==> src/rtl/cpu_defs.sv <==
// Shared fetch-stage constants: reset/handler vectors, instruction memory
// window, exception codes and the nop encoding.
// Imported by if_pc_unit and if_id_reg; holds no logic of its own.
package cpu_defs;

  localparam logic [31:0] PC_RESET_DEF   = 32'h0000_3000;
  localparam logic [31:0] PC_HANDLER_DEF = 32'h0000_4180;
  localparam logic [31:0] IMEM_LO_DEF    = 32'h0000_3000;
  localparam logic [31:0] IMEM_HI_DEF    = 32'h0000_6FFC;

  localparam logic [4:0]  EXC_NONE = 5'd0;
  localparam logic [4:0]  EXC_ADEL = 5'd4;

  localparam logic [31:0] NOP = 32'h0000_0000;

endpackage

==> src/rtl/if_id_reg.sv <==
// IF/ID pipeline register with hold and flush.
// Latency: 1 cycle. Reset and flush clear every field; hold freezes all fields.
// Ports: clk, reset, flush, hold, *_in (F-stage values), *_D (registered values).
module if_id_reg
  import cpu_defs::*;
(
  input  logic        clk,
  input  logic        reset,
  input  logic        flush,
  input  logic        hold,
  input  logic [31:0] ir_in,
  input  logic [31:0] pc_in,
  input  logic [31:0] pc4_in,
  input  logic        bd_in,
  input  logic [4:0]  exc_in,
  output logic [31:0] ir_D,
  output logic [31:0] pc_D,
  output logic [31:0] pc4_D,
  output logic        bd_D,
  output logic [4:0]  exc_D
);

  always_ff @(posedge clk) begin
    if (reset || flush) begin
      ir_D  <= NOP;
      pc_D  <= 32'h0;
      pc4_D <= 32'h0;
      bd_D  <= 1'b0;
      exc_D <= EXC_NONE;
    end else if (!hold) begin
      ir_D  <= ir_in;
      pc_D  <= pc_in;
      pc4_D <= pc4_in;
      bd_D  <= bd_in;
      exc_D <= exc_in;
    end
  end

endmodule

==> src/rtl/if_pc_unit.sv <==
// Fetch PC register, next-PC selection (exception/eret/stall/redirect/+4),
// fetch address-error detection and the IF/ID register feeding the D stage.
// Ports: clk/reset, stall, change/pc_new, branch_D, exc_req, eret/epc, instr_F
// in; imem_addr, pc_F, ir_D, pc_D, pc4_D, bd_D, exc_D out.
module if_pc_unit
  import cpu_defs::*;
#(
  parameter logic [31:0] PC_RESET   = PC_RESET_DEF,
  parameter logic [31:0] PC_HANDLER = PC_HANDLER_DEF,
  parameter logic [31:0] IMEM_LO    = IMEM_LO_DEF,
  parameter logic [31:0] IMEM_HI    = IMEM_HI_DEF
)(
  input  logic        clk,
  input  logic        reset,
  input  logic        stall,
  input  logic        change,
  input  logic [31:0] pc_new,
  input  logic        branch_D,
  input  logic        exc_req,
  input  logic        eret,
  input  logic [31:0] epc,
  input  logic [31:0] instr_F,
  output logic [31:0] imem_addr,
  output logic [31:0] pc_F,
  output logic [31:0] ir_D,
  output logic [31:0] pc_D,
  output logic [31:0] pc4_D,
  output logic        bd_D,
  output logic [4:0]  exc_D
);

  logic [31:0] pc4_F;
  logic [31:0] pc_next;
  logic        adel_F;
  logic [31:0] ir_F;
  logic [4:0]  exc_F;

  assign imem_addr = pc_F;
  assign pc4_F     = pc_F + 32'd4;   // wraps silently at 2^32

  assign adel_F = (pc_F[1:0] != 2'b00) || (pc_F < IMEM_LO) || (pc_F > IMEM_HI);
  // A faulting fetch is replaced by a nop but keeps its PC for EPC.
  assign ir_F   = adel_F ? NOP : instr_F;
  assign exc_F  = adel_F ? EXC_ADEL : EXC_NONE;

  // Exception beats eret, both beat stall; stall drops a concurrent redirect
  // because ID re-asserts it once the pipeline moves again.
  always_comb begin
    pc_next = pc4_F;
    if (exc_req)     pc_next = PC_HANDLER;
    else if (eret)   pc_next = epc;
    else if (stall)  pc_next = pc_F;
    else if (change) pc_next = pc_new;
  end

  always_ff @(posedge clk) begin
    if (reset) pc_F <= PC_RESET;
    else       pc_F <= pc_next;
  end

  // A redirect is not a flush: the instruction fetched alongside it is the
  // delay slot and is loaded normally.
  if_id_reg u_if_id_reg (
    .clk    (clk),
    .reset  (reset),
    .flush  (exc_req || eret),
    .hold   (stall),
    .ir_in  (ir_F),
    .pc_in  (pc_F),
    .pc4_in (pc4_F),
    .bd_in  (branch_D),
    .exc_in (exc_F),
    .ir_D   (ir_D),
    .pc_D   (pc_D),
    .pc4_D  (pc4_D),
    .bd_D   (bd_D),
    .exc_D  (exc_D)
  );

endmodule

==> config.mk <==
export PLATFORM = ihp-sg13g2
export DESIGN_NAME = if_pc_unit
export DESIGN_NICKNAME = d
export VERILOG_FILES = /design/src/rtl/cpu_defs.sv /design/src/rtl/if_id_reg.sv /design/src/rtl/if_pc_unit.sv
export SDC_FILE = /design/constraint.sdc
export NUM_CORES = 1
export LEC_CHECK = 0
export ABC_CLOCK_PERIOD_IN_PS = 2850
export BUFFER_PORTS_ARGS = -buffer_cell sg13g2_buf_2
export CAP_MARGIN = 20
export CORE_MARGIN = 30
export CORE_UTILIZATION = 34
export DETAILED_ROUTE_END_ITERATION = 8
export PLACE_DENSITY = 0.62
export SYNTH_ARGS = -nofsm -noshare
export SYNTH_HDL_FRONTEND = slang
export SYNTH_SLANG_ARGS = --single-unit
==> constraint.sdc <==
create_clock -name clk -period 2.85 [get_ports clk]
set_clock_uncertainty 0.1 [all_clocks]
set_input_delay 0.57 -clock clk [delete_from_list [all_inputs] [get_ports clk]]
set_output_delay 0.57 -clock clk [all_outputs]
set_load 0.01 [all_outputs]
==> ihp-sg13g2_excerpts/config.mk <==
# Excerpt of ihp-sg13g2/config.mk
# The design's config.mk overrides what is set with ?=.
export DONT_USE_CELLS += \
sg13g2_lgcp_1 \
sg13g2_sighold \
sg13g2_slgcp_1 \
sg13g2_dfrbp_2
export CORE_MARGIN ?= 17.5
export PLACE_DENSITY ?= 0.65
export MIN_ROUTING_LAYER    ?= Metal2
export MAX_ROUTING_LAYER    ?= Metal5
==> ihp-sg13g2_excerpts/tech.lef <==
# Excerpt of ihp-sg13g2/lef/sg13g2_tech.lef
LAYER Metal1
  TYPE ROUTING ;
  DIRECTION HORIZONTAL ;
  PITCH 0.42 ;
  WIDTH 0.16 ;
END Metal1
LAYER Metal2
  TYPE ROUTING ;
  DIRECTION VERTICAL ;
  PITCH 0.48 ;
  WIDTH 0.20 ;
END Metal2
LAYER Metal3
  TYPE ROUTING ;
  DIRECTION HORIZONTAL ;
  PITCH 0.42 ;
  WIDTH 0.20 ;
END Metal3
LAYER Metal4
  TYPE ROUTING ;
  DIRECTION VERTICAL ;
  PITCH 0.48 ;
  WIDTH 0.20 ;
END Metal4
LAYER Metal5
  TYPE ROUTING ;
  DIRECTION HORIZONTAL ;
  PITCH 0.42 ;
  WIDTH 0.20 ;
END Metal5
# Excerpt of ihp-sg13g2/lef/sg13g2_stdcell.lef
SITE CoreSite
  CLASS CORE ;
  SIZE 0.48 BY 3.78 ;
END CoreSite
==> ihp-sg13g2_excerpts/setRC.tcl <==
# Excerpt of ihp-sg13g2/setRC.tcl
# kohm/um and pF/um, for estimates until the routed wires are extracted.
set_layer_rc -layer Metal2 -resistance 2.53519E-03 -capacitance 1.69121E-04
set_layer_rc -layer Metal3 -resistance 1.54329E-03 -capacitance 1.82832E-04
set_layer_rc -layer Metal4 -resistance 6.31424E-04 -capacitance 1.66454E-04
set_layer_rc -layer Metal5 -resistance 6.84051E-04 -capacitance 8.57431E-05
set_wire_rc -signal -resistance 2.07259E-03 -capacitance 1.73072E-04
set_wire_rc -clock -resistance 2.48603E-03 -capacitance 1.44812E-04
==> ihp-sg13g2_excerpts/cells.lib <==
/* Parts of the Liberty data used for synthesis and timing (excerpt, values as in the source).
   Cells: for some kinds of gate, the type with the most total area after synthesis of run 1. Some
   cells of the worst setup path after synthesis of run 1 are included. Some of that path's arcs
   have their delay table, with only the index points near the path's slews and loads. Of an arc's
   conditions, only those that set its delay on the path are kept. Everything else is left out. */
/* ihp-sg13g2/lib/sg13g2_stdcell_typ_1p20V_25C.lib */
library (sg13g2_stdcell_typ_1p20V_25C) {
  delay_model : table_lookup;
  capacitive_load_unit (1,pf);
  leakage_power_unit : "1pW";
  time_unit : "1ns";
  voltage_unit : "1V";
  nom_temperature : 25;
  nom_voltage : 1.2;
  operating_conditions (sg13g2_stdcell_typ_1p20V_25C) {
    process : 1;
    temperature : 25;
    voltage : 1.2;
  }
  lu_table_template (TIMING_DELAY_7x7ds1) {
    variable_1 : input_net_transition;
    variable_2 : total_output_net_capacitance;
  }
  cell (sg13g2_a21oi_1) {
    area : 9.072;
    cell_leakage_power : 114.477;
    pin (Y) {
      direction : "output";
      function : "!((A1*A2)+B1)";
      max_capacitance : 0.3;
    }
    pin (A1) {
      direction : "input";
      capacitance : 0.00301392;
    }
    pin (A2) {
      direction : "input";
      capacitance : 0.00304949;
    }
    pin (B1) {
      direction : "input";
      capacitance : 0.00287829;
    }
  }
  cell (sg13g2_a22oi_1) {
    area : 10.8486;
    pin (Y) {
      direction : "output";
      function : "!((A1*A2)+(B1*B2))";
      max_capacitance : 0.3;
      timing () {
        related_pin : "B2";
        timing_sense : negative_unate;
        timing_type : combinational;
        when : "(A1 * !A2)";
        cell_fall (TIMING_DELAY_7x7ds1) {
          index_1 ("0.0186, 0.0966, 0.174, 0.3294");
          index_2 ("0.001, 0.0234");
          values ( \
            "0.0346027, 0.128508", \
            "0.0598503, 0.170419", \
            "0.0741788, 0.206527", \
            "0.0935818, 0.263053" \
          );
        }
      }
    }
    pin (A1) {
      direction : "input";
      capacitance : 0.00310361;
    }
    pin (A2) {
      direction : "input";
      capacitance : 0.00309569;
    }
    pin (B1) {
      direction : "input";
      capacitance : 0.00303787;
    }
    pin (B2) {
      direction : "input";
      capacitance : 0.00301539;
    }
  }
  cell (sg13g2_buf_1) {
    area : 7.2576;
    pin (X) {
      direction : "output";
      function : "A";
      max_capacitance : 0.3;
      timing () {
        related_pin : "A";
        timing_sense : positive_unate;
        timing_type : combinational;
        cell_rise (TIMING_DELAY_7x7ds1) {
          index_1 ("0.0966, 0.174, 0.3294");
          index_2 ("0.0234, 0.039");
          values ( \
            "0.149228, 0.192875", \
            "0.170779, 0.214343", \
            "0.202704, 0.246186" \
          );
        }
        cell_fall (TIMING_DELAY_7x7ds1) {
          index_1 ("0.0186, 0.0966, 0.174");
          index_2 ("0.001, 0.0234");
          values ( \
            "0.0526983, 0.107891", \
            "0.0854813, 0.142136", \
            "0.105421, 0.163464" \
          );
        }
      }
    }
    pin (A) {
      direction : "input";
      capacitance : 0.00226339;
    }
  }
  cell (sg13g2_dfrbpq_1) {
    area : 48.9888;
    cell_leakage_power : 510.516;
    pin (Q) {
      direction : "output";
      function : "IQ";
      max_capacitance : 0.3;
    }
    pin (CLK) {
      direction : "input";
      capacitance : 0.00276968;
    }
    pin (D) {
      direction : "input";
      capacitance : 0.00141962;
    }
    pin (RESET_B) {
      direction : "input";
      capacitance : 0.00508666;
    }
    ff (IQ,IQN) {
      clear : "RESET_B'";
      clocked_on : "CLK";
      next_state : "D";
    }
  }
  cell (sg13g2_nand2_1) {
    area : 7.2576;
    pin (Y) {
      direction : "output";
      function : "!(A*B)";
      max_capacitance : 0.3;
      timing () {
        related_pin : "A";
        timing_sense : negative_unate;
        timing_type : combinational;
        cell_fall (TIMING_DELAY_7x7ds1) {
          index_1 ("0.0966, 0.174, 0.3294");
          index_2 ("0.001, 0.0234");
          values ( \
            "0.0529312, 0.165599", \
            "0.0657727, 0.201198", \
            "0.083334, 0.257155" \
          );
        }
      }
    }
    pin (A) {
      direction : "input";
      capacitance : 0.00288593;
    }
    pin (B) {
      direction : "input";
      capacitance : 0.00297812;
    }
  }
  cell (sg13g2_nor2_1) {
    area : 7.2576;
    cell_leakage_power : 82.9235;
    pin (Y) {
      direction : "output";
      function : "!(A+B)";
      max_capacitance : 0.3;
      timing () {
        related_pin : "B";
        timing_sense : negative_unate;
        timing_type : combinational;
        cell_rise (TIMING_DELAY_7x7ds1) {
          index_1 ("0.0186, 0.0966");
          index_2 ("0.001, 0.0234, 0.039");
          values ( \
            "0.0354437, 0.167884, 0.257977", \
            "0.0583183, 0.203188, 0.293381" \
          );
        }
      }
    }
    pin (A) {
      direction : "input";
      capacitance : 0.00304068;
    }
    pin (B) {
      direction : "input";
      capacitance : 0.00291906;
    }
  }
  cell (sg13g2_nor4_1) {
    area : 10.8864;
    pin (Y) {
      direction : "output";
      function : "!(A+B+C+D)";
      max_capacitance : 0.3;
      timing () {
        related_pin : "A";
        timing_sense : negative_unate;
        timing_type : combinational;
        cell_rise (TIMING_DELAY_7x7ds1) {
          index_1 ("0.0186, 0.0966");
          index_2 ("0.001, 0.0234, 0.039");
          values ( \
            "0.11587, 0.382602, 0.56597", \
            "0.141161, 0.408673, 0.592505" \
          );
        }
      }
    }
    pin (A) {
      direction : "input";
      capacitance : 0.00298675;
    }
    pin (B) {
      direction : "input";
      capacitance : 0.003003;
    }
    pin (C) {
      direction : "input";
      capacitance : 0.00297233;
    }
    pin (D) {
      direction : "input";
      capacitance : 0.00283259;
    }
  }
}
* Cells and area after synthesis of run 1, for the excerpt's cell types
Instances and area:
- dfrbpq_1 | count 128, area of all instances 6270.6 um^2
- a21oi_1 | count 116, area of all instances 1052.4 um^2
- nor2_1 | count 121, area of all instances 878.2 um^2
- buf_1 | count 102, area of all instances 740.3 um^2
- a22oi_1 | count 34, area of all instances 368.9 um^2
- nand2_1 | count 42, area of all instances 304.8 um^2
- nor4_1 | count 22, area of all instances 239.5 um^2
- types not in the excerpt (28) | count 273, area of all instances 2953.8 um^2
- all cells | count 838, area of all instances 12808.4 um^2

* Cell delays on the worst setup path before layout of run 1
No wires, ideal clock.
Launch: path type input to register, arrival at the input port 0.5700 ns
Arcs:
- buf_1 | timing arc A->X, edge in and out fall->fall, input transition 0.0000 ns, fanout 8, load capacitance 0.0216 pF, cell delay 0.0954 ns
- nor4_1 | timing arc A->Y, edge in and out fall->rise, input transition 0.0745 ns, fanout 1, load capacitance 0.0029 pF, cell delay 0.1570 ns
- nand2_1 | timing arc A->Y, edge in and out rise->fall, input transition 0.1167 ns, fanout 1, load capacitance 0.0058 pF, cell delay 0.0814 ns
- nor3_2 | timing arc B->Y, edge in and out fall->rise, input transition 0.0616 ns, fanout 6, load capacitance 0.0161 pF, cell delay 0.1466 ns
- buf_1 | timing arc A->X, edge in and out rise->rise, input transition 0.1394 ns, fanout 10, load capacitance 0.0308 pF, cell delay 0.1818 ns
- a22oi_1 | timing arc B2->Y, edge in and out rise->fall, input transition 0.1340 ns, fanout 1, load capacitance 0.0028 pF, cell delay 0.0768 ns
- nor2_1 | timing arc B->Y, edge in and out fall->rise, input transition 0.0661 ns, fanout 1, load capacitance 0.0014 pF, cell delay 0.0519 ns
At the end point: arrival 1.3609 ns, data required time 2.6276 ns, slack 1.2667 ns

==> impl_metrics.toml, run 1 <==
[finish]
fin_cells = 1245
fillerInstances = 2306
layout_commonest_cell = "buf_2"
final_cell_mix = "264 x buf_2, 128 x dfrbpq_1, 128 x tiehi, 121 x nor2_1, 116 x a21oi_1"
final_util_pct = 46.05
area_growth_pct = 34.05
fin_nets = 1350
drive_gt1_share_pct = 25.62
num_antenna_cells = 0

[synthesis]
synthCells = 838
avgSynthCellArea_um2 = 15.29
synth_top_cell_area_share_pct = 48.96
yosysUniqueCellTypes = 35
synth_compound_area_share_pct = 18.09
synth_mux_area_share_pct = 0.7083
ys.warnings.count = 1
ys_seq_elements = 128
yosysSeqAreaShare_pct = 48.96
netlist_area_mm2 = 0.01281
synthXorXnorAreaFrac_pct = 2.380
synth_comb_area_leader = "simple AND/OR/NAND/NOR gates"
yosys.area.top_type = "dfrbpq_1"
yosys.area_share.simple_pct = 19.95
synthTopCellsByArea = "dfrbpq_1 49%, a21oi_1 8.2%, nor2_1 6.9%"

[setup_path]
max_stage_delay_ns = 0.43
path_cells = "nand4_1 > nor4_2 > buf_1 > nand3_1 > and2_1 > nor4_2"
start_kind = "flip-flop"
worstSetupStartpoint = "imem_addr[11]"
timing.rr.start = "imem_addr[11]"
critical_path_class = "reg2reg"
cpMostUsedCell = "nor4_2"
cp_data_required_time_ns = 2.98
worst-path-buf-inv = 1
critPathCaptureType = "flip-flop"
cp_slowest_cell = "nor4_2"
crit_arrival_ns = 2.17
cp_max_fo = 8
crit_family = "simple AND/OR/NAND/NOR gates"

[clock_network]
htree_levels = 5
clkTransAtPathRegs_ns = 0.02
cts_made_buffers = 49
cts_tree = "built"
clock_latency_ns = 0.37
postCtsSetupBuffers = 0
cts_resized = 0
clock_sinks = 128
clockBufferDepth = 3
cts_hold_buffers = 0
cts_root_buf = "buf_8"

[floorplanning]
fp.dieH_um = 254.1
dieArea_mm2 = 0.06457
chipWidth_um = 254.1
ios = 269
rows = 51
core_area_mm2 = 0.03729
initial_utilization_pct = 34.35
n_tap_cell = 0

[grt]
antenna_found_initial = 0
first_global_vias = 7310
grt_pass1_wl_um = 56750
grt.total_usage_pct = 7.973
grt_overflow = 0
grt_start_max_net_pins = 17

[drt]
firstDrtPassIters = 4
drt_wl_total_um = 39870
drt_iter0_drc = 305
num_vias = 6983
via_per_inst = 5.609
antenna_violating_nets_post_route = 0
route.detailed.drc = 0
wl_per_cell_um = 32.03

[outcome]
violations = "max-fanout violations"
status = "complete, but fails checks"

[timing]
slew-limit-headroom_pct = 82.21
period_minus_slack_ns = 2.040
drv_fanout = 1
fin_setup_tns_ns = 0
worstMarginPinSlew_ns = 0.4460
report.final.slew_viol_count = 0
finalHoldViolations = 0
fmax_ghz = 0.4901
setup_violations = 0
rsz0062_at_grt = "false"
setup_ws_ns = 0.8096
min_period_over_period_pct = 71.59

[placed_design]
dp_slack_ns = 0.6317
placed_cells = 1196
port_buffers = 264
dpl.hpwl_um = 33450
gp_congestion = 0.5961

[min_path]
worstHoldStart = "u_if_id_reg.pc4_D[8]"
hold_class = "reg2reg"

[power]
power_density_mw_per_mm2 = 302.4
p_leak_nw = 1347
ir_drop_v = 0.005639

[job]
cap_violations = 0
cells by family after synthesis:
logic type | after synthesis
buffers and inverters | 148
flip-flops | 128
AO/OA/AOI/OAI | 238
XOR/XNOR | 21
AND/OR/NAND/NOR | 296
multiplexers | 5
other | 2
synthesized netlist by cell type, drive strengths merged:
cell type,instances
or4,3
nand2b,9
inv,21
nand2,42
tielo,1
nand3b,2
and2,22
nand4,15
a221oi,14
o21ai,68
nor2,121
and3,2
xnor2,11
nor2b,17
nand3,11
nor4,25
buf,127
nor3,20
tiehi,1
dfrbpq,128
xor2,10
a22oi,34
a21oi,116
a21o,6
and4,2
or2,3
mux2,5
or3,2
area by class of cell:
cell class              count  area [µm²]  share of cell area [%]
flip-flops and latches    128        6271                   36.52
tie cells                 132       958.0                   5.579
repair buffers            355        3055                   17.79
clock buffers              49        1504                   8.760
inverters                  21       114.3                  0.6657
multi-input cells         560        5269                   30.68
tightest hold or removal path, stage by stage, from the launching register on:
cell      delay, ns
dfrbpq_1       0.17
nand2_1        0.04
a21oi_1        0.05
report_power, final:
group | internal, W | total (W) | switching, W
clock network | 0.00166 | 0.00234 | 0.000677
registers | 0.00248 | 0.00250 | 0.0000246
logic | 0.000134 | 0.000354 | 0.000220
per-layer routing:
| metal | GRT usage [%] | routed length (µm) |
|---|---|---|
| Metal2 | 17.39 | 18700 |
| Metal3 | 14.63 | 20240 |
| Metal4 | 0.08621 | 935 |
| Metal5 | 0 | 0 |
sequential cells by signal, indices dropped and copies added, names as in the netlist:
signal / count
u_if_id_reg.pc_D: 30
u_if_id_reg.pc4_D: 32
u_if_id_reg.exc_D: 1
imem_addr: 32
u_if_id_reg.bd_D: 1
u_if_id_reg.ir_D: 32
metrics by stage:
step | cell area, µm² | hold WS, ns | total power (W)
after floorplan | 13750 | 0.2035 | 0.002726
after global routing | 17170 | 0.2179 | 0.005339
after CTS | 17170 | 0.2052 | 0.005203
after global placement | 15670 | 0.1932 | 0.002866
after detailed placement | 15670 | 0.1958 | 0.002869
final | 17170 | 0.1983 | 0.005193
path summary, 6_finish.rpt:
path	endpoint	slack (ns)	cells past startpoint
max reg2reg	imem_addr[19]	0.81	6
min reg2reg	u_if_id_reg.pc4_D[8]	0.20	2
max	imem_addr[19]	0.81	6
min	u_if_id_reg.pc4_D[8]	0.20	2
No activity file was read; power rests on OpenSTA's default activity.
==> inputs of run 2 (changes only) <==
--- a/config.mk
+++ b/config.mk
@@ -5,13 +5,14 @@
 export SDC_FILE = /design/constraint.sdc
 export NUM_CORES = 1
 export LEC_CHECK = 0
-export ABC_CLOCK_PERIOD_IN_PS = 2850
+export ABC_AREA = 1
+export ABC_CLOCK_PERIOD_IN_PS = 1900
 export BUFFER_PORTS_ARGS = -buffer_cell sg13g2_buf_2
 export CAP_MARGIN = 20
 export CORE_MARGIN = 30
 export CORE_UTILIZATION = 34
 export DETAILED_ROUTE_END_ITERATION = 8
-export PLACE_DENSITY = 0.62
+export PLACE_DENSITY = 0.64
 export SYNTH_ARGS = -nofsm -noshare
 export SYNTH_HDL_FRONTEND = slang
 export SYNTH_SLANG_ARGS = --single-unit
==> constraint.sdc (replaced) <==
create_clock -name clk -period 1.9 [get_ports clk]
set_clock_uncertainty 0.1 [all_clocks]
set_input_delay 0.38 -clock clk [delete_from_list [all_inputs] [get_ports clk]]
set_output_delay 0.38 -clock clk [all_outputs]
set_load 0.01 [all_outputs]
==> impl_metrics.toml, run 2 <==
[clock_network]
clockBufferDepth = 3
clkTransAtPathRegs_ns = 0.02
clock_sinks = 128
cts_tree = "built"
cts_root_buf = "buf_8"
cts_made_buffers = 49
clock_latency_ns = 0.37
cts_hold_buffers = 0
htree_levels = 5

[synthesis]
synth_compound_area_share_pct = 19.90
synth_top_cell_area_share_pct = 55.24
avgSynthCellArea_um2 = 15.92
yosysMostFrequentCell = "dfrbpq_1"
synthXorXnorAreaFrac_pct = 1.790
netlist_area_mm2 = 0.01135
synth-main-ff-cell = "dfrbpq_1"
yosysSeqAreaShare_pct = 55.24
yosys.area_share.simple_pct = 13.55
ys.warnings.count = 1
synth_comb_area_leader = "compound AO/OA/AOI/OAI gates"
synthTopCellsByArea = "dfrbpq_1 55%, nor2_1 7.2%, a221oi_1 6.3%"
synth_mux_area_share_pct = 0
ys_top_cells_by_count = "128 x dfrbpq_1, 112 x nor2_1, 88 x buf_1, 76 x a21oi_1, 73 x inv_1"
ys_seq_elements = 128
yosys.area.top_type = "dfrbpq_1"
synthCells = 713
yosysUniqueCellTypes = 25

[drt]
wl_per_cell_um = 31.02
drt_wl_total_um = 36450
metal3_length_um = 17360
drt-metal2-wl_um = 17950
antenna_violating_nets_post_route = 0
dr_wl_metal4_um = 1145
via_per_inst = 5.396
route.detailed.drc = 0
drt_iter0_drc = 282
num_vias = 6340
firstDrtPassIters = 4

[placed_design]
placed_cells = 1118
port_buffers = 264
gp_congestion = 0.5976
post_dp_cell_area_mm2 = 0.01483
dpl.hpwl_um = 30400

[grt]
antenna_found_initial = 0
grt_overflow = 0
grt_start_max_net_pins = 17
grt_pass1_wl_um = 51110
first_global_vias = 6707
grt.total_usage_pct = 8.025

[setup_path]
path_cells = "inv_4 > nor3_2 > nand4_1 > nor3_2 > nand4_1 > nor3_2 > nand4_1 > nor3_2 > buf_8 > nand3_1 > buf_2 > nand3_1 > a21oi_2"
cp_max_fo = 8
cp_data_required_time_ns = 2.05
crit_arrival_ns = 2.05
start_kind = "flip-flop"
crit_path_end = "imem_addr[30]"
crit_family = "simple AND/OR/NAND/NOR gates"
critPathCaptureType = "flip-flop"
cp_slowest_cell = "dfrbpq_2"
timing.rr.start = "imem_addr[4]"
worstSetupStartpoint = "imem_addr[4]"
r2r_setup_slack_ns = -0.003
max_stage_delay_ns = 0.21
timing.rr.end = "imem_addr[30]"
rr_worst_depth = 13
worst-path-buf-inv = 3
cpMostUsedCell = "nor3_2"
cp.depth = 13
critical_path_class = "reg2reg"

[floorplanning]
initial_utilization_pct = 34.30
rows = 48
n_tap_cell = 0
chipWidth_um = 242.7
fp.dieH_um = 242.7
core_area_mm2 = 0.03309
dieArea_mm2 = 0.05892
ios = 269

[finish]
fin_cells = 1175
area_growth_pct = 44.91
drive_gt1_share_pct = 29.62
fin_nets = 1279
layout_commonest_cell = "buf_2"
final_cell_mix = "271 x buf_2, 128 x tiehi, 124 x dfrbpq_1, 112 x nor2_1, 98 x buf_1"
fin_area_mm2 = 0.01645
fillerInstances = 1946
num_antenna_cells = 0

[power]
p_leak_nw = 1140
power_density_mw_per_mm2 = 472.3
p_total_w = 0.007770
ir_drop_v = 0.008308

[min_path]
hold_class = "in2reg"
hold_depth = 2

[timing]
finalHoldViolations = 0
fmax_ghz = 0.5255
period_minus_slack_ns = 1.903
rsz0062_at_grt = "true"
min_period_over_period_pct = 100.2
setup_ws_ns = -0.003010
worstMarginPinSlew_ns = 0.5606
slew-limit-headroom_pct = 77.64
report.final.slew_viol_count = 0
drv_fanout = 1
setup_violations = 1

[outcome]
violations = "max-fanout violations, negative setup slack"
status = "complete, but fails checks"

[job]
cap_violations = 0
[run 2: cell type report]
class	instances	area (µm²)	share of cell area, %
clock buffers	50	1511	9.187
inverters	73	404.6	2.459
multi-input cells	420	4052	24.63
tie cells	132	958.0	5.823
repair buffers	372	3248	19.74
flip-flops and latches	128	6278	38.16
[run 2: report_power, final]
| part | switching, W | internal (W) |
|---|---|---|
| clock network | 0.00101 | 0.00250 |
| registers | 0.0000379 | 0.00372 |
| logic | 0.000310 | 0.000189 |
[run 2: timing repair]
action | in CTS | in global routing
pin swaps | 0 | 3
setup endpoints to repair | 5 | 25
setup buffers | 0 | 7
cloned | 0 | 0
gates resized for setup | 3 | 14
[run 2: worst min path at each step]
stage | from | endpoint | slack, ns
floorplan | u_if_id_reg.bd_D | u_if_id_reg.bd_D | 0.21
global placement | u_if_id_reg.pc4_D[2] | u_if_id_reg.pc4_D[2] | 0.19
detailed placement | u_if_id_reg.bd_D | u_if_id_reg.bd_D | 0.20
CTS | reset | imem_addr[14] | 0.05
global route | reset | imem_addr[14] | 0.06
finish | reset | imem_addr[14] | 0.08
[run 2: cells by family after synthesis]
logic type,after synthesis
compound gates,211
xor+xnor,14
simple gates,195
other cells,2
buf+inv,163
flops,128
[run 2: per-layer routing]
| metal | track usage (%) | share of wire, % | vias to the layer above |
|---|---|---|---|
| Metal1 | - | - | 3325 |
| Metal2 | 18.39 | 49 | 2875 |
| Metal3 | 13.80 | 48 | 140 |
| Metal4 | 0.3926 | 3.1 | 0 |
| Metal5 | 0 | 0 | - |
[run 2: per-stage QoR]
stage / hold WS [ns] / setup slack, ns / setup TNS (ns) / util, %
after detailed placement: 0.1978 / -0.01752 / -0.03454 / 44.80
after CTS: 0.05038 / 0.002547 / 0 / 49.39
after global routing: 0.05947 / -0.1483 / -1.508 / 49.71
final: 0.08154 / -0.003010 / -0.003010 / 49.71
after floorplan: 0.2096 / -0.2235 / -2.040 / -
after global placement: 0.1920 / 0.03805 / 0 / 44.78
==> inputs of run 3 (changes only) <==
--- a/config.mk
+++ b/config.mk
@@ -7,12 +7,13 @@
 export LEC_CHECK = 0
 export ABC_AREA = 1
 export ABC_CLOCK_PERIOD_IN_PS = 1900
-export BUFFER_PORTS_ARGS = -buffer_cell sg13g2_buf_2
-export CAP_MARGIN = 20
+export CAP_MARGIN = 30
 export CORE_MARGIN = 30
 export CORE_UTILIZATION = 34
 export DETAILED_ROUTE_END_ITERATION = 8
-export PLACE_DENSITY = 0.64
+export DONT_BUFFER_PORTS = 1
+export PLACE_DENSITY = 0.54
+export SETUP_SLACK_MARGIN = 0.1
 export SYNTH_ARGS = -nofsm -noshare
 export SYNTH_HDL_FRONTEND = slang
 export SYNTH_SLANG_ARGS = --single-unit
==> impl_metrics.toml, run 3 (synthesized netlist as in run 2, its figures left out) <==
[drt]
antenna_violating_nets_post_route = 0
drt_wl_total_um = 33210
drt_iter0_drc = 284
route.detailed.drc = 0
via_per_inst = 5.910
metal3_length_um = 15690
dr_wl_metal4_um = 887
drt-metal2-wl_um = 16640
num_vias = 5402
wl_per_cell_um = 36.33
firstDrtPassIters = 4

[floorplanning]
chipWidth_um = 242.7
rows = 48
ios = 269
initial_utilization_pct = 34.30
core_area_mm2 = 0.03309
n_tap_cell = 0
dieArea_mm2 = 0.05892
fp.dieH_um = 242.7

[timing]
slew-limit-headroom_pct = 88.40
period_minus_slack_ns = 1.898
drv_fanout = 1
setup_ws_ns = 0.001551
report.final.slew_viol_count = 0
worstMarginPinSlew_ns = 0.2908
rsz0062_at_grt = "true"
fmax_ghz = 0.5267
finalHoldViolations = 0
setup_violations = 0
min_period_over_period_pct = 99.92

[min_path]
hold_depth = 2
hold_class = "in2reg"

[setup_path]
critical_path_class = "reg2reg"
start_kind = "flip-flop"
critPathCaptureType = "flip-flop"
cp_slowest_cell = "dfrbpq_2"
max_stage_delay_ns = 0.18
r2r_setup_slack_ns = 0.002
timing.rr.start = "imem_addr[3]"
worstSetupStartpoint = "imem_addr[3]"
crit_path_end = "imem_addr[30]"
crit_arrival_ns = 2.05
rr_worst_depth = 13
cpMostUsedCell = "nor3_2"
cp_max_fo = 8
path_cells = "nand2_2 > nor3_2 > nand4_1 > nor3_2 > nand4_1 > nor3_2 > nand4_1 > nor3_2 > buf_8 > nand3_1 > buf_1 > nand3_1 > a21oi_2"
timing.rr.end = "imem_addr[30]"
cp_data_required_time_ns = 2.05

[power]
power_frac_clock_pct = 46.1
power_density_mw_per_mm2 = 538.0
combPwrFrac_pct = 4.3
switchingPower_w = 0.001289
ir_drop_v = 0.01122
p_leak_nw = 1241
internal-power_w = 0.006316
switching_share_pct = 16.95
seq_power_share_pct = 49.6

[grt]
grt_overflow = 0
grt_pass1_wl_um = 45770
grt_start_max_net_pins = 96
antenna_found_initial = 0
first_global_vias = 5630
grt.total_usage_pct = 7.315

[clock_network]
clock_sinks = 128
clock_latency_ns = 0.37
htree_levels = 5
cts_tree = "built"
clockBufferDepth = 3
clkTransAtPathRegs_ns = 0.03
cts_root_buf = "buf_8"
cts_made_buffers = 49

[finish]
layout_commonest_cell = "tiehi"
area_growth_pct = 24.53
fin_nets = 1018
fillerInstances = 2082
final_cell_mix = "128 x tiehi, 125 x dfrbpq_1, 108 x nor2_1, 87 x buf_1, 73 x a21oi_1"
num_antenna_cells = 0
drive_gt1_share_pct = 10.07
fin_cells = 914

[placed_design]
dp_slack_ns = 0.01001
port_buffers = 0
placed_cells = 840
dpl.hpwl_um = 26910
gp_congestion = 0.5770

[outcome]
status = "complete, but fails checks"
violations = "max-fanout violations"

[job]
cap_violations = 0
## run 3: cell type report
cell class                 instances  area [µm²]  area share (%)
timing repair buffer             111       941.7           6.661
sequential                       128        6276           44.39
tie                              132       958.0           6.776
multi-input combinational        420        4048           28.63
inverter                          73       402.8           2.849
clock buffer                      50        1511           10.69
## run 3: what timing repair did
action	4_1_cts	5_1_grt
gates resized for setup	2	15
setup buffers	5	12
pin swaps	4	6
setup endpoints to repair	13	24
gates cloned	0	0
endpoints found under the hold margin	4	6
hold buffers	1	6
## run 3: per-stage QoR
stage | cell area [µm²] | utilization (%) | power [W] | hold slack (ns) | setup TNS [ns]
detailed placement | 12330 | 37.26 | 0.004116 | 0.2271 | 0
global route | 14140 | 42.72 | 0.007839 | 0.003448 | -1.671
CTS | 13900 | 42.01 | 0.007638 | 0.004899 | 0
floorplan | 12300 | - | 0.004023 | 0.2096 | -2.040
finish | 14140 | 42.72 | 0.007607 | 0.02935 | 0
global placement | 12330 | 37.26 | 0.004114 | 0.2215 | 0
## run 3: critical path: cells and delay by family, from the launching register on
family | cells | cell delay (ns)
buf+inv | 2 | 0.22
flops | 1 | 0.18
compound gates | 1 | 0.06
simple gates | 10 | 1.23
## run 3: per-layer routing
| layer | global-route usage (%) | part of all wire (%) | vias to the layer above |
|---|---|---|---|
| Metal4 | 0.3259 | 2.7 | 0 |
| Metal2 | 16.78 | 50 | 2529 |
| Metal3 | 12.59 | 47 | 79 |
| Metal5 | 0 | 0 | - |
| Metal1 | - | - | 2794 |
## run 3: worst min-delay path by stage
stage	startpoint	end	slack, ns
2_1_floorplan	u_if_id_reg.bd_D	u_if_id_reg.bd_D	0.21
3_3_place_gp	imem_addr[5]	imem_addr[5]	0.22
3_5_place_dp	imem_addr[5]	imem_addr[5]	0.23
4_1_cts	reset	imem_addr[12]	0.005
5_1_grt	instr_F[13]	u_if_id_reg.ir_D[13]	0.003
6_report	reset	imem_addr[12]	0.03
## run 3: power groups by stage
stage	logic [W]	registers (W)	clock network, W
2_1_floorplan	0.000235	0.00379	0
3_3_place_gp	0.000311	0.00380	0
3_5_place_dp	0.000312	0.00380	0
4_1_cts	0.000316	0.00378	0.00355
5_1_grt	0.000373	0.00378	0.00369
6_report	0.000327	0.00377	0.00351
